File: src/rtl/risc_pkg.sv
// Shared types for the decode->execute boundary: forward selects, interlock states
// and the packed EX pipeline register.
package risc_pkg;

    localparam int XLEN   = 32;
    localparam int CTRL_W = 12;
    localparam int REG_AW = 5;
    localparam int CNT_W  = 3;

    typedef enum logic [1:0] {
        FWD_RF  = 2'b00,
        FWD_WB  = 2'b10,
        FWD_MEM = 2'b11
    } fwd_sel_e;

    typedef enum logic {
        RUN   = 1'b0,
        STALL = 1'b1
    } ilock_state_e;

    typedef struct packed {
        logic              valid;
        logic [REG_AW-1:0] rs1_addr;
        logic [REG_AW-1:0] rs2_addr;
        logic [REG_AW-1:0] rd_addr;
        logic [CTRL_W-1:0] ctrl;
        logic              mem_read;
        logic [XLEN-1:0]   pc;
        logic [XLEN-1:0]   imm;
        logic [XLEN-1:0]   rs1_data;
        logic [XLEN-1:0]   rs2_data;
    } ex_bundle_t;

    localparam ex_bundle_t EX_BUBBLE = '0;

    // The reserved select 01 falls through to the regfile value.
    function automatic logic [XLEN-1:0] fwd_mux(
        input logic [1:0]      sel,
        input logic [XLEN-1:0] rf_data,
        input logic [XLEN-1:0] mem_data,
        input logic [XLEN-1:0] wb_data
    );
        logic [XLEN-1:0] w_res;
        w_res = rf_data;
        if (sel == FWD_MEM)
            w_res = mem_data;
        else if (sel == FWD_WB)
            w_res = wb_data;
        return w_res;
    endfunction

endpackage

File: src/rtl/load_use_interlock.sv
// Load-use interlock: holds fetch/decode for LOAD_LAT cycles per hazard and
// requests a bubble into EX; a flush overrides everything.
module load_use_interlock
    import risc_pkg::*;
#(
    parameter int LOAD_LAT = 1
) (
    input  logic clk,
    input  logic rst,
    input  logic i_hazard,
    input  logic i_flush,
    output logic o_stall_fetch_dec,
    output logic o_insert_bubble
);

    localparam logic [CNT_W-1:0] CNT_INIT = CNT_W'(LOAD_LAT - 1);

    ilock_state_e     r_state;
    ilock_state_e     w_state_nxt;
    logic [CNT_W-1:0] r_cnt;
    logic [CNT_W-1:0] w_cnt_nxt;

    always_ff @(posedge clk or posedge rst) begin
        if (rst) begin
            r_state <= RUN;
            r_cnt   <= '0;
        end else begin
            // NOTE: non-blocking so state and counter update together at the edge.
            r_state <= w_state_nxt;
            r_cnt   <= w_cnt_nxt;
        end
    end

    always_comb begin
        // NOTE: defaults first so every path assigns every output and no latch is inferred.
        w_state_nxt       = r_state;
        w_cnt_nxt         = r_cnt;
        o_stall_fetch_dec = 1'b0;
        o_insert_bubble   = 1'b0;
        if (i_flush) begin
            w_state_nxt     = RUN;
            w_cnt_nxt       = '0;
            o_insert_bubble = 1'b1;
        end else begin
            case (r_state)
                RUN: begin
                    if (i_hazard) begin
                        o_stall_fetch_dec = 1'b1;
                        o_insert_bubble   = 1'b1;
                        w_cnt_nxt         = CNT_INIT;
                        w_state_nxt       = (LOAD_LAT > 1) ? STALL : RUN;
                    end
                end
                STALL: begin
                    // The RUN cycle counts as the first stall, so leave when the count runs out.
                    o_stall_fetch_dec = 1'b1;
                    o_insert_bubble   = 1'b1;
                    w_cnt_nxt         = r_cnt - CNT_W'(1);
                    if (r_cnt <= CNT_W'(1)) begin
                        w_state_nxt = RUN;
                        w_cnt_nxt   = '0;
                    end
                end
                default: begin
                    w_state_nxt = RUN;
                    w_cnt_nxt   = '0;
                end
            endcase
        end
    end

endmodule

File: src/rtl/dec_ex_stage.sv
// Decode->execute pipeline register with bubble insertion, operand forwarding
// from MEM/WB and the load-use interlock.
module dec_ex_stage
    import risc_pkg::*;
#(
    parameter int LOAD_LAT = 1
) (
    input  logic              clk,
    input  logic              rst,
    input  logic              dec_valid,
    input  logic [REG_AW-1:0] dec_rs1_addr,
    input  logic [REG_AW-1:0] dec_rs2_addr,
    input  logic [REG_AW-1:0] dec_rd_addr,
    input  logic [XLEN-1:0]   dec_rs1_data,
    input  logic [XLEN-1:0]   dec_rs2_data,
    input  logic [XLEN-1:0]   dec_imm,
    input  logic [XLEN-1:0]   dec_pc,
    input  logic [CTRL_W-1:0] dec_ctrl,
    input  logic              dec_mem_read,
    input  logic              flush_dec_ex_pipeline,
    input  logic [1:0]        forward_alu_a,
    input  logic [1:0]        forward_alu_b,
    input  logic [XLEN-1:0]   mem_fwd_data,
    input  logic [XLEN-1:0]   wb_fwd_data,
    output logic              ex_valid,
    output logic [REG_AW-1:0] ex_rs1_addr,
    output logic [REG_AW-1:0] ex_rs2_addr,
    output logic [REG_AW-1:0] ex_rd_addr,
    output logic [CTRL_W-1:0] ex_ctrl,
    output logic              ex_mem_read,
    output logic [XLEN-1:0]   ex_pc,
    output logic [XLEN-1:0]   ex_imm,
    output logic [XLEN-1:0]   ex_op_a,
    output logic [XLEN-1:0]   ex_op_b,
    output logic              stall_fetch_dec
);

    ex_bundle_t r_ex;
    ex_bundle_t w_ex_nxt;
    logic       w_hazard;
    logic       w_bubble;

    // A loaded value is not available to the very next instruction; x0 never counts.
    assign w_hazard = r_ex.valid & r_ex.mem_read & (r_ex.rd_addr != '0) & dec_valid
                    & ((dec_rs1_addr == r_ex.rd_addr) | (dec_rs2_addr == r_ex.rd_addr));

    load_use_interlock #(
        .LOAD_LAT (LOAD_LAT)
    ) u_interlock (
        .clk               (clk),
        .rst               (rst),
        .i_hazard          (w_hazard),
        .i_flush           (flush_dec_ex_pipeline),
        .o_stall_fetch_dec (stall_fetch_dec),
        .o_insert_bubble   (w_bubble)
    );

    always_comb begin
        w_ex_nxt = EX_BUBBLE;
        if (!w_bubble) begin
            w_ex_nxt.valid    = dec_valid;
            w_ex_nxt.rs1_addr = dec_rs1_addr;
            w_ex_nxt.rs2_addr = dec_rs2_addr;
            w_ex_nxt.rd_addr  = dec_rd_addr;
            w_ex_nxt.ctrl     = dec_ctrl;
            w_ex_nxt.mem_read = dec_mem_read;
            w_ex_nxt.pc       = dec_pc;
            w_ex_nxt.imm      = dec_imm;
            w_ex_nxt.rs1_data = dec_rs1_data;
            w_ex_nxt.rs2_data = dec_rs2_data;
        end
    end

    always_ff @(posedge clk or posedge rst) begin
        if (rst)
            r_ex <= EX_BUBBLE;
        else
            r_ex <= w_ex_nxt;
    end

    assign ex_valid    = r_ex.valid;
    assign ex_rs1_addr = r_ex.rs1_addr;
    assign ex_rs2_addr = r_ex.rs2_addr;
    assign ex_rd_addr  = r_ex.rd_addr;
    assign ex_ctrl     = r_ex.ctrl;
    assign ex_mem_read = r_ex.mem_read;
    assign ex_pc       = r_ex.pc;
    assign ex_imm      = r_ex.imm;

    // Selects driven for an empty slot are meaningless, so they are ignored.
    assign ex_op_a = r_ex.valid ? fwd_mux(forward_alu_a, r_ex.rs1_data, mem_fwd_data, wb_fwd_data)
                                : r_ex.rs1_data;
    assign ex_op_b = r_ex.valid ? fwd_mux(forward_alu_b, r_ex.rs2_data, mem_fwd_data, wb_fwd_data)
                                : r_ex.rs2_data;

endmodule
File: config.mk
export PLATFORM = ihp-sg13g2
export DESIGN_NAME = dec_ex_stage
export DESIGN_NICKNAME = d
export VERILOG_FILES = /design/src/rtl/risc_pkg.sv /design/src/rtl/load_use_interlock.sv /design/src/rtl/dec_ex_stage.sv
export SDC_FILE = /design/constraint.sdc
export NUM_CORES = 1
export LEC_CHECK = 0
export BUFFER_PORTS_ARGS = -buffer_cell sg13g2_buf_1
export CAP_MARGIN = 15
export CELL_PAD_IN_SITES_DETAIL_PLACEMENT = 1
export CELL_PAD_IN_SITES_GLOBAL_PLACEMENT = 2
export CORE_ASPECT_RATIO = 1.5
export CORE_MARGIN = 22
export CORE_UTILIZATION = 32
export DETAILED_ROUTE_END_ITERATION = 12
export HOLD_SLACK_MARGIN = 0.1
export PLACE_DENSITY = 0.9
export SYNTH_ARGS = -nofsm -noshare
export SYNTH_HDL_FRONTEND = slang
export SYNTH_HIERARCHICAL = 1
export SYNTH_SLANG_ARGS = --single-unit
File: constraint.sdc
create_clock -name clk -period 6.2 [get_ports clk]
set_clock_uncertainty 0.15 [all_clocks]
set_input_delay 0.93 -clock clk [delete_from_list [all_inputs] [get_ports clk]]
set_output_delay 0.93 -clock clk [all_outputs]
set_load 0.02 [all_outputs]
# == Yosys cells after proc, flatten, opt, wreduce, memory -nomap -nowiden ==
# Cells that the tools add are included.
# totals
ff_bits,161
input_bits,228
out_inout_bits,158
# classes
reduce_logical,1
magnitude_cmp,1
n_addsub,1
mux,18
eq_ne,7
n_bitwise,6
# op_table
operator,n
2-to-1 mux 32 bit,6
2-to-1 mux 157 bit,1
== test 5 bit,2
2-to-1 mux 3 bit,3
"== test 2 bit, second input constant",4
case mux 3 bit (2 select lines),1
2-to-1 mux 1 bit,5
nonzero test 5 bit,1
bitwise AND 1 bit,4
case mux 1 bit (2 select lines),2
"<= comparator 3 x 1 -> 1 bit, second input constant",1
"!= test 3 x 2 -> 1 bit, second input constant",1
"subtractor 3 x 1 -> 3 bit, second input constant",1
NOT 1 bit,1
OR 1 bit,1

# == Depth between registers and ports, before layout ==
# Gate-level depths: netlist of the first run.
# logic_depth
depth_word,8
mapped_depth,10
depth_no_buf,7

# == Cells and area by module ==
# The synthesis of the first run kept the hierarchy.
# by_module_without_submodules
module,cells_each,seq_area_each_um2,area_each_um2,n_inst
dec_ex_stage,728,7691.2,13217.9,1
load_use_interlock,23,196.0,361.1,1

# == Worst setup path after synthesis of the first run ==
# OpenSTA, ideal clock, no wires.
# synth_path
path_kind,input port to output port
start,input port dec_rs1_addr[0]
end,output port stall_fetch_dec
arrival_ps,1508
cell_stages,6
required_time_ps,5120
slack_ps,3612
n_path_buf,0
cell_sequence,xor2_1 -> nor3_2 -> nand3_1 -> a21oi_1 -> nor2_2 -> nor2_1
# synth_via
elab_chain_cells,6
# synth_rtl
element,line,text
start: declaration,dec_ex_stage.sv:11,"input logic [REG_AW-1:0] dec_rs1_addr,"
== test 5 bit,dec_ex_stage.sv:45,& ((dec_rs1_addr == r_ex.rd_addr) | (dec_rs2_addr == r_ex.rd_addr));
OR 1 bit,dec_ex_stage.sv:45,
bitwise AND 1 bit,dec_ex_stage.sv:45,
named net w_hazard,dec_ex_stage.sv:40,logic w_hazard;
2-to-1 mux 1 bit,load_use_interlock.sv:47,if (i_hazard) begin
case mux 1 bit (2 select lines),load_use_interlock.sv:45,case (r_state)
2-to-1 mux 1 bit,load_use_interlock.sv:40,if (i_flush) begin
end: declaration,dec_ex_stage.sv:35,output logic stall_fetch_dec
# The timed path passes the listed nets, and every way through them passes these cells.

# == Worst setup path after layout of the first run ==
# layout_path
start,input port forward_alu_a[1]
end,output port ex_op_a[31]
# layout_via
elab_chain_cells,4
# layout_rtl
element,line,text
start: declaration,dec_ex_stage.sv:21,"input logic [1:0] forward_alu_a,"
== test 2 bit,risc_pkg.sv:47,else if (sel == FWD_WB)
2-to-1 mux 32 bit,risc_pkg.sv:47,
2-to-1 mux 32 bit *,risc_pkg.sv:45,if (sel == FWD_MEM)
2-to-1 mux 32 bit *,dec_ex_stage.sv:91,"assign ex_op_a = r_ex.valid ? fwd_mux(forward_alu_a, r_ex.rs1_data, mem_fwd_data, wb_fwd_data)"
end: declaration,dec_ex_stage.sv:33,"output logic [XLEN-1:0] ex_op_a,"
# Mark *: on every way between the ends. The rest lies on a longest branch, timed or not.

==> impl_metrics.env, run 1 <==
export IMPL_status="finished with violations"
export IMPL_failed_checks="fanout limit"
export IMPL_floorplan_tapcells=0
export IMPL_floorplan_die_area_um2=62900
export IMPL_final_cell_area_um2=16900
export IMPL_floorplan_row_count=66
export IMPL_ys_types=25
export IMPL_drive_gt1_share_pct=4.84
export IMPL_critical_path_cell_chain="buf_1 > nand2_2 > buf_1 > buf_1 > buf_1 > buf_1 > buf_1 > nand2_1 > o21ai_1 > buf_1"
export IMPL_gpl_final_weighted_congestion=0.588
export IMPL_critPathCaptureType="output pin"
export IMPL_netlist_area_leader_share_pct=58.1
export IMPL_post_synth_most_frequent_cells="nor2b_1, dfrbpq_1, buf_1"
export IMPL_routed_wl_um=37900
export IMPL_post_route_drc_count=0
export IMPL_die_w_um=212
export IMPL_drtAntennaViolNets=0
export IMPL_syn_area_um2=13600
export IMPL_holdBufCountCts=0
export IMPL_cts_repair_resized=0
export IMPL_most_frequent_cp_cell="buf_1"
export IMPL_power_density_cell_area_nw_per_um2=166
export IMPL_synth_main_ff_cell="dfrbpq_1"
export IMPL_placement_io_buffers=385
export IMPL_synth_avg_cell_area_um2=18.1
export IMPL_critical_path_max_stage_delay_ns=0.21
export IMPL_measured_slew_at_the_worst_slew_check_pin_ns=0.260
export IMPL_post_drt_via_cell_ratio=5.27
export IMPL_max_clock_path_buffers=3
export IMPL_synthToLayoutAreaGrowth_pct=24.4
export IMPL_critPathRequiredTime_ns=5.12
export IMPL_initial_core_util_pct=32.4
export IMPL_net_count_of_the_mapped_netlist=979
export IMPL_timing_critical_path_max_delay_family="buffers and inverters"
export IMPL_setup_tns_ns=0
export IMPL_yosys_top_cells_area="dfrbpq_1, nor2b_1, buf_1, buf_8, a21oi_1"
export IMPL_route_vias_total=5987
export IMPL_drt_initial_drc_count=218
export IMPL_cp_max_fo=8
export IMPL_postLayoutCoreUtil_pct=40.3
export IMPL_core_area_um2=41900
export IMPL_cp_buffers_inverters=7
export IMPL_cts_buffers_inserted=49
export IMPL_slowest_stage="buf_1"
export IMPL_max_freq_ghz=0.300
export IMPL_rsz0062_at_grt="no"
export IMPL_criticalPathCategory="input pin to output pin"
export IMPL_fin_nets=1366
export IMPL_number_of_antenna_violations_at_the_first_check_in_global_routing=0
export IMPL_worst_ep_arrival_time_ns=2.25
export IMPL_power_static_leakage_nw=1550
export IMPL_cp_start_kind="input pin"
export IMPL_cts_num_sinks=161
export IMPL_final_min_clock_period_ns=3.33
export IMPL_finalCritPeriodShare_pct=53.7
export IMPL_setup_viol_count_final=0
export IMPL_synth_top_cell_by_area="dfrbpq_1"
export IMPL_root_buffer="buf_8"
export IMPL_grt_ovfl_total=0
export IMPL_finalHoldViolCount=0
export IMPL_netlist_instances=751
export IMPL_drv_slew=0
export IMPL_fanout_violations=1
export IMPL_placed_area_um2=15400
export IMPL_num_io_pins=386
export IMPL_grt_first_pass_wirelength_um=53600
export IMPL_post_synth_top_count_cell="nor2b_1"
export IMPL_yosys_warnings=4
export IMPL_yosysSeqAreaShare_pct=58.1
export IMPL_die_height_um=296
export IMPL_place_hpwl_um=32700
export IMPL_detail_route_wl_per_cell_um=33.3
export IMPL_placedCellCount=1087
export IMPL_first_global_vias=6449
export IMPL_htreeDepth=5
export IMPL_clk_transition_reported_paths_ns=0.03
export IMPL_clock_latency_ns=0.39
export IMPL_worstHoldPathType="flop to flop"
export IMPL_num_antenna_cells=0
export IMPL_drv_cap=0
export IMPL_pin_count_of_the_biggest_net_entering_global_routing=17
export IMPL_final_instance_count_excl_fill=1137
export IMPL_post_cts_setup_buffers=0
export IMPL_synth_ff_latch_count=161
export IMPL_timing_max_slew_rel_slack_pct=89.6
export IMPL_global_route_usage_total_pct=8.02
export IMPL_tritoncts="built"
export IMPL_peakVddDrop_v=0.00248
export IMPL_drt_pass1_iter_count=4
per-layer routing:
metal   routed length, µm  GRT usage, %
Metal2              21500          21.0
Metal4                684         0.154
Metal3              15700          11.9
Metal5                  0             0
cells by family (layout without fill, tap and decap cells):
logic type      after synthesis  in the layout  synth area share, %
compound gates              133            133                 8.89
buf+inv                     141            527                 12.2
simple gates                306            306                 19.8
xor+xnor                     10             10                 1.07
flops                       161            161                 58.1
worst register-to-register path: cells and delay by family, from the launching register on:
family	cells	stage delay (ns)
simple gates	5	0.52
flops	1	0.21
compound gates	1	0.12
buf+inv	5	1.02
xor+xnor	1	0.13
cell usage in the layout (no fill, tap or decap), types with 5 or more instances in the layout:
master      n
buf_1     473
nor2b_1   222
dfrbpq_1  161
a21oi_1    67
o21ai_1    66
nand2_1    65
buf_8      33
buf_16     16
xor2_1      6
inv_1       5
through the flow:
step	worst slack, ns	hold WS, ns	total power [mW]
after floorplan	2.24	0.113	1.64
after global placement	2.88	0.132	1.70
after detailed placement	2.85	0.157	1.70
after CTS	2.85	0.163	2.82
after global routing	2.72	0.175	2.89
final	2.87	0.161	2.80
where the power goes:
part / switching [mW] / total (mW) / internal [mW]
clock: 0.343 / 1.11 / 0.766
combinational: 0.134 / 0.224 / 0.0905
sequential: 0.00981 / 1.46 / 1.46
sequential cells by signal, indices dropped and copies added (netlist names):
name and count:
ex_mem_read 1, ex_imm 32, ex_rs1_addr 5, u_interlock/r_cnt 3, ex_rd_addr 5, ex_rs2_addr 5, u_interlock/r_state 1, ex_ctrl 12
r_ex 64, ex_pc 32, ex_valid 1
final timing paths:
path / start / slack [ns] / depth (start not counted) / endpoint
min in group asynchronous: rst / 0.70 / 2 / u_interlock/r_cnt[2]
hold / removal: u_interlock/r_cnt[2] / 0.16 / 2 / u_interlock/r_cnt[2]
setup / recovery: forward_alu_a[1] / 2.87 / 10 / ex_op_a[31]
max in group asynchronous: rst / 4.11 / 6 / ex_pc[13]
setup reg to reg: ex_rd_addr[0] / 3.91 / 12 / r_ex[58]
hold reg to reg: u_interlock/r_cnt[2] / 0.16 / 2 / u_interlock/r_cnt[2]
layout make-up:
type                       instances  area [µm²]
sequential                       161        7890
timing repair buffer             473        3430
multi-input combinational        449        4040
fill                            2999       25000
clock buffer                      49        1500
clock inverter                     1        5.44
inverter                           4        21.8
Note: power is estimated with default switching activity, not from simulation.
==> run 2: changes to the inputs <==
--- a/config.mk
+++ b/config.mk
@@ -5,16 +5,17 @@
 export SDC_FILE = /design/constraint.sdc
 export NUM_CORES = 1
 export LEC_CHECK = 0
+export ABC_AREA = 1
 export BUFFER_PORTS_ARGS = -buffer_cell sg13g2_buf_1
 export CAP_MARGIN = 15
 export CELL_PAD_IN_SITES_DETAIL_PLACEMENT = 1
 export CELL_PAD_IN_SITES_GLOBAL_PLACEMENT = 2
 export CORE_ASPECT_RATIO = 1.5
 export CORE_MARGIN = 22
-export CORE_UTILIZATION = 32
+export CORE_UTILIZATION = 30
 export DETAILED_ROUTE_END_ITERATION = 12
 export HOLD_SLACK_MARGIN = 0.1
-export PLACE_DENSITY = 0.9
+export PLACE_DENSITY = 0.86
 export SYNTH_ARGS = -nofsm -noshare
 export SYNTH_HDL_FRONTEND = slang
 export SYNTH_HIERARCHICAL = 1
==> constraint.sdc (replaced) <==
create_clock -name clk -period 3.15 [get_ports clk]
set_clock_uncertainty 0.15 [all_clocks]
set_input_delay 0.4725 -clock clk [delete_from_list [all_inputs] [get_ports clk]]
set_output_delay 0.4725 -clock clk [all_outputs]
set_load 0.02 [all_outputs]
==> run 2 against run 1 <==
  * The run still ends with fanout limit unresolved
  * Cell count grew 9.9%
  * Total power grew 100%
  * Via count grew 16%
  * Setup slack lost 2.0 ns
  * Synthesized cell count shrank 5.3%
  * Combinational power grew to 2.6 times the previous value
==> impl_metrics.env, run 2 <==
export IMPL_drv_cap=0
export IMPL_first_global_vias=7406
export IMPL_pin_count_of_the_biggest_net_entering_global_routing=17
export IMPL_most_common_layout_cells="buf_1, dfrbpq_1, nor2b_1, dlygate4sd3_1, nand2_1"
export IMPL_place_hpwl_um=34000
export IMPL_placed_area_um2=15100
export IMPL_measured_slew_at_the_worst_slew_check_pin_ns=0.266
export IMPL_core_area_um2=43000
export IMPL_route_vias_total=6928
export IMPL_final_min_clock_period_ns=2.32
export IMPL_clock_latency_ns=0.37
export IMPL_setup_tns_ns=0
export IMPL_post_drt_via_cell_ratio=5.55
export IMPL_gpl_final_weighted_congestion=0.627
export IMPL_global_route_usage_total_pct=9.42
export IMPL_num_antenna_cells=0
export IMPL_detail_route_wl_per_cell_um=36.6
export IMPL_placement_io_buffers=385
export IMPL_ys_types=24
export IMPL_regMostFlops="r_ex"
export IMPL_finalHoldViolCount=0
export IMPL_die_height_um=300
export IMPL_tritoncts="built"
export IMPL_cts_buffers_inserted=49
export IMPL_syn_area_um2=13100
export IMPL_max_freq_ghz=0.432
export IMPL_drive_gt1_share_pct=5.28
export IMPL_power_static_leakage_nw=1530
export IMPL_fin_nets=1478
export IMPL_synth_top_cell_by_area="dfrbpq_1"
export IMPL_initial_core_util_pct=30.4
export IMPL_drt_pass1_iter_count=4
export IMPL_yosys_top_cells_area="dfrbpq_1, nor2b_1, a22oi_1, buf_1, nand2_1"
export IMPL_synth_avg_cell_area_um2=18.4
export IMPL_floorplan_row_count=67
export IMPL_yosysSeqAreaShare_pct=60.4
export IMPL_cp_start_kind="flop"
export IMPL_finalCritPeriodShare_pct=73.5
export IMPL_max_clock_path_buffers=3
export IMPL_num_io_pins=386
export IMPL_grt_first_pass_wirelength_um=64500
export IMPL_floorplan_die_area_um2=64200
export IMPL_die_w_um=214
export IMPL_root_buffer="buf_8"
export IMPL_worst_ep_arrival_time_ns=1.69
export IMPL_number_of_antenna_violations_at_the_first_check_in_global_routing=1
export IMPL_routed_wl_um=45700
export IMPL_clk_transition_reported_paths_ns=0.03
export IMPL_grt_ovfl_total=0
export IMPL_netlist_area_leader_share_pct=60.4
export IMPL_largest_reg_flops=64
export IMPL_power_density_cell_area_nw_per_um2=297
export IMPL_critPathCaptureType="output pin"
export IMPL_synth_main_ff_cell="dfrbpq_1"
export IMPL_timing_max_slew_rel_slack_pct=89.4
export IMPL_preCtsSetupSlack_ns=0.929
export IMPL_status="finished with violations"
export IMPL_cp_max_fo=8
export IMPL_drt_initial_drc_count=418
export IMPL_floorplan_tapcells=0
export IMPL_final_cell_area_um2=19100
export IMPL_htreeDepth=5
export IMPL_failed_checks="fanout limit"
export IMPL_cts_num_sinks=161
export IMPL_net_count_of_the_mapped_netlist=939
export IMPL_synth_ff_latch_count=161
export IMPL_critPathRequiredTime_ns=2.53
export IMPL_worstHoldPathType="input pin to flop"
export IMPL_netlist_instances=711
export IMPL_criticalPathCategory="flop to output pin"
export IMPL_setup_ws_ns=0.834
export IMPL_post_synth_most_frequent_cells="dfrbpq_1, nor2b_1, buf_1"
export IMPL_synthToLayoutAreaGrowth_pct=45.8
export IMPL_post_synth_top_count_cell="dfrbpq_1"
export IMPL_yosys_warnings=4
export IMPL_drtAntennaViolNets=0
export IMPL_post_route_drc_count=0
export IMPL_rsz0062_at_grt="no"
export IMPL_peakVddDrop_v=0.00342
export IMPL_drv_slew=0
export IMPL_fanout_violations=1
export IMPL_final_common_cell="buf_1"
export IMPL_setup_viol_count_final=0
## run 2: cell count changes after synthesis, sizes merged, moves of 4 or more
cell | previous run | this run
nor2b | 223 | 159
inv | 4 | 14
xor2 | 6 | 2
a21oi | 67 | 2
nand2 | 67 | 83
nor2 | 3 | 13
a22oi | 0 | 64
## run 2: area by class of cell
type / count / area (µm²)
Clock inverter: 1 / 5.44
Timing Repair Buffer: 624 / 5920
Sequential cell: 161 / 7890
Multi-Input combinational cell: 400 / 3640
Clock buffer: 49 / 1500
Inverter: 14 / 88.9
Fill cell: 2942 / 24000
## run 2: power by group
group / internal (mW) / switching (mW)
logic: 0.269 / 0.306
registers: 2.86 / 0.0224
clock network: 1.51 / 0.689
## run 2: cell families (layout without fill, tap and decap cells)
family / after synthesis / count (layout) / share of synthesized area, %
simple gates: 262 / 262 / 17.1
flops: 161 / 161 / 60.4
buf+inv: 150 / 688 / 11.8
xor+xnor: 8 / 8 / 0.889
compound gates: 130 / 130 / 9.90
## run 2: critical path, stage by stage (launching register included)
cell	delay (ns)
dfrbpq_1	0.29
inv_4	0.10
buf_2	0.14
buf_1	0.14
buf_1	0.17
buf_1	0.17
o21ai_1	0.14
buf_1	0.15
## run 2: worst paths after layout
check	from	endpoint	slack [ns]	cells after the start
max	ex_valid	ex_op_b[21]	0.83	7
min	dec_rs2_data[30]	r_ex[30]	0.11	2
max reg2reg	ex_rd_addr[1]	ex_imm[23]	1.27	11
min reg2reg	u_interlock/r_state	u_interlock/r_state	0.17	2
max in group asynchronous	rst	ex_imm[29]	1.80	6
min in group asynchronous	rst	ex_rd_addr[1]	0.21	2
## run 2: per-layer routing
layer / track usage (%) / vias up / wire length [µm]
Metal2: 25.1 / 3307 / 25200
Metal4: 0.793 / 0 / 1860
Metal1: - / 3450 / -
Metal3: 13.1 / 171 / 18600
Metal5: 0 / - / 0
## run 2: repair_timing
item	CTS	global route
setup buffers	0	0
resized for setup	0	0
hold endpoints to repair	149	2
hold buffers	149	2
## run 2: through the flow
| step | hold slack, ns | power, mW | instances | util [%] |
|---|---|---|---|---|
| floorplan | 0.131 | 3.19 | 711 | - |
| global placement | 0.152 | 3.34 | 1048 | 35.0 |
| detailed placement | 0.160 | 3.35 | 1048 | 35.0 |
| CTS | 0.101 | 5.66 | 1247 | 44.2 |
| global route | 0.100 | 5.83 | 1249 | 44.3 |
| finish | 0.115 | 5.66 | 1249 | 44.3 |
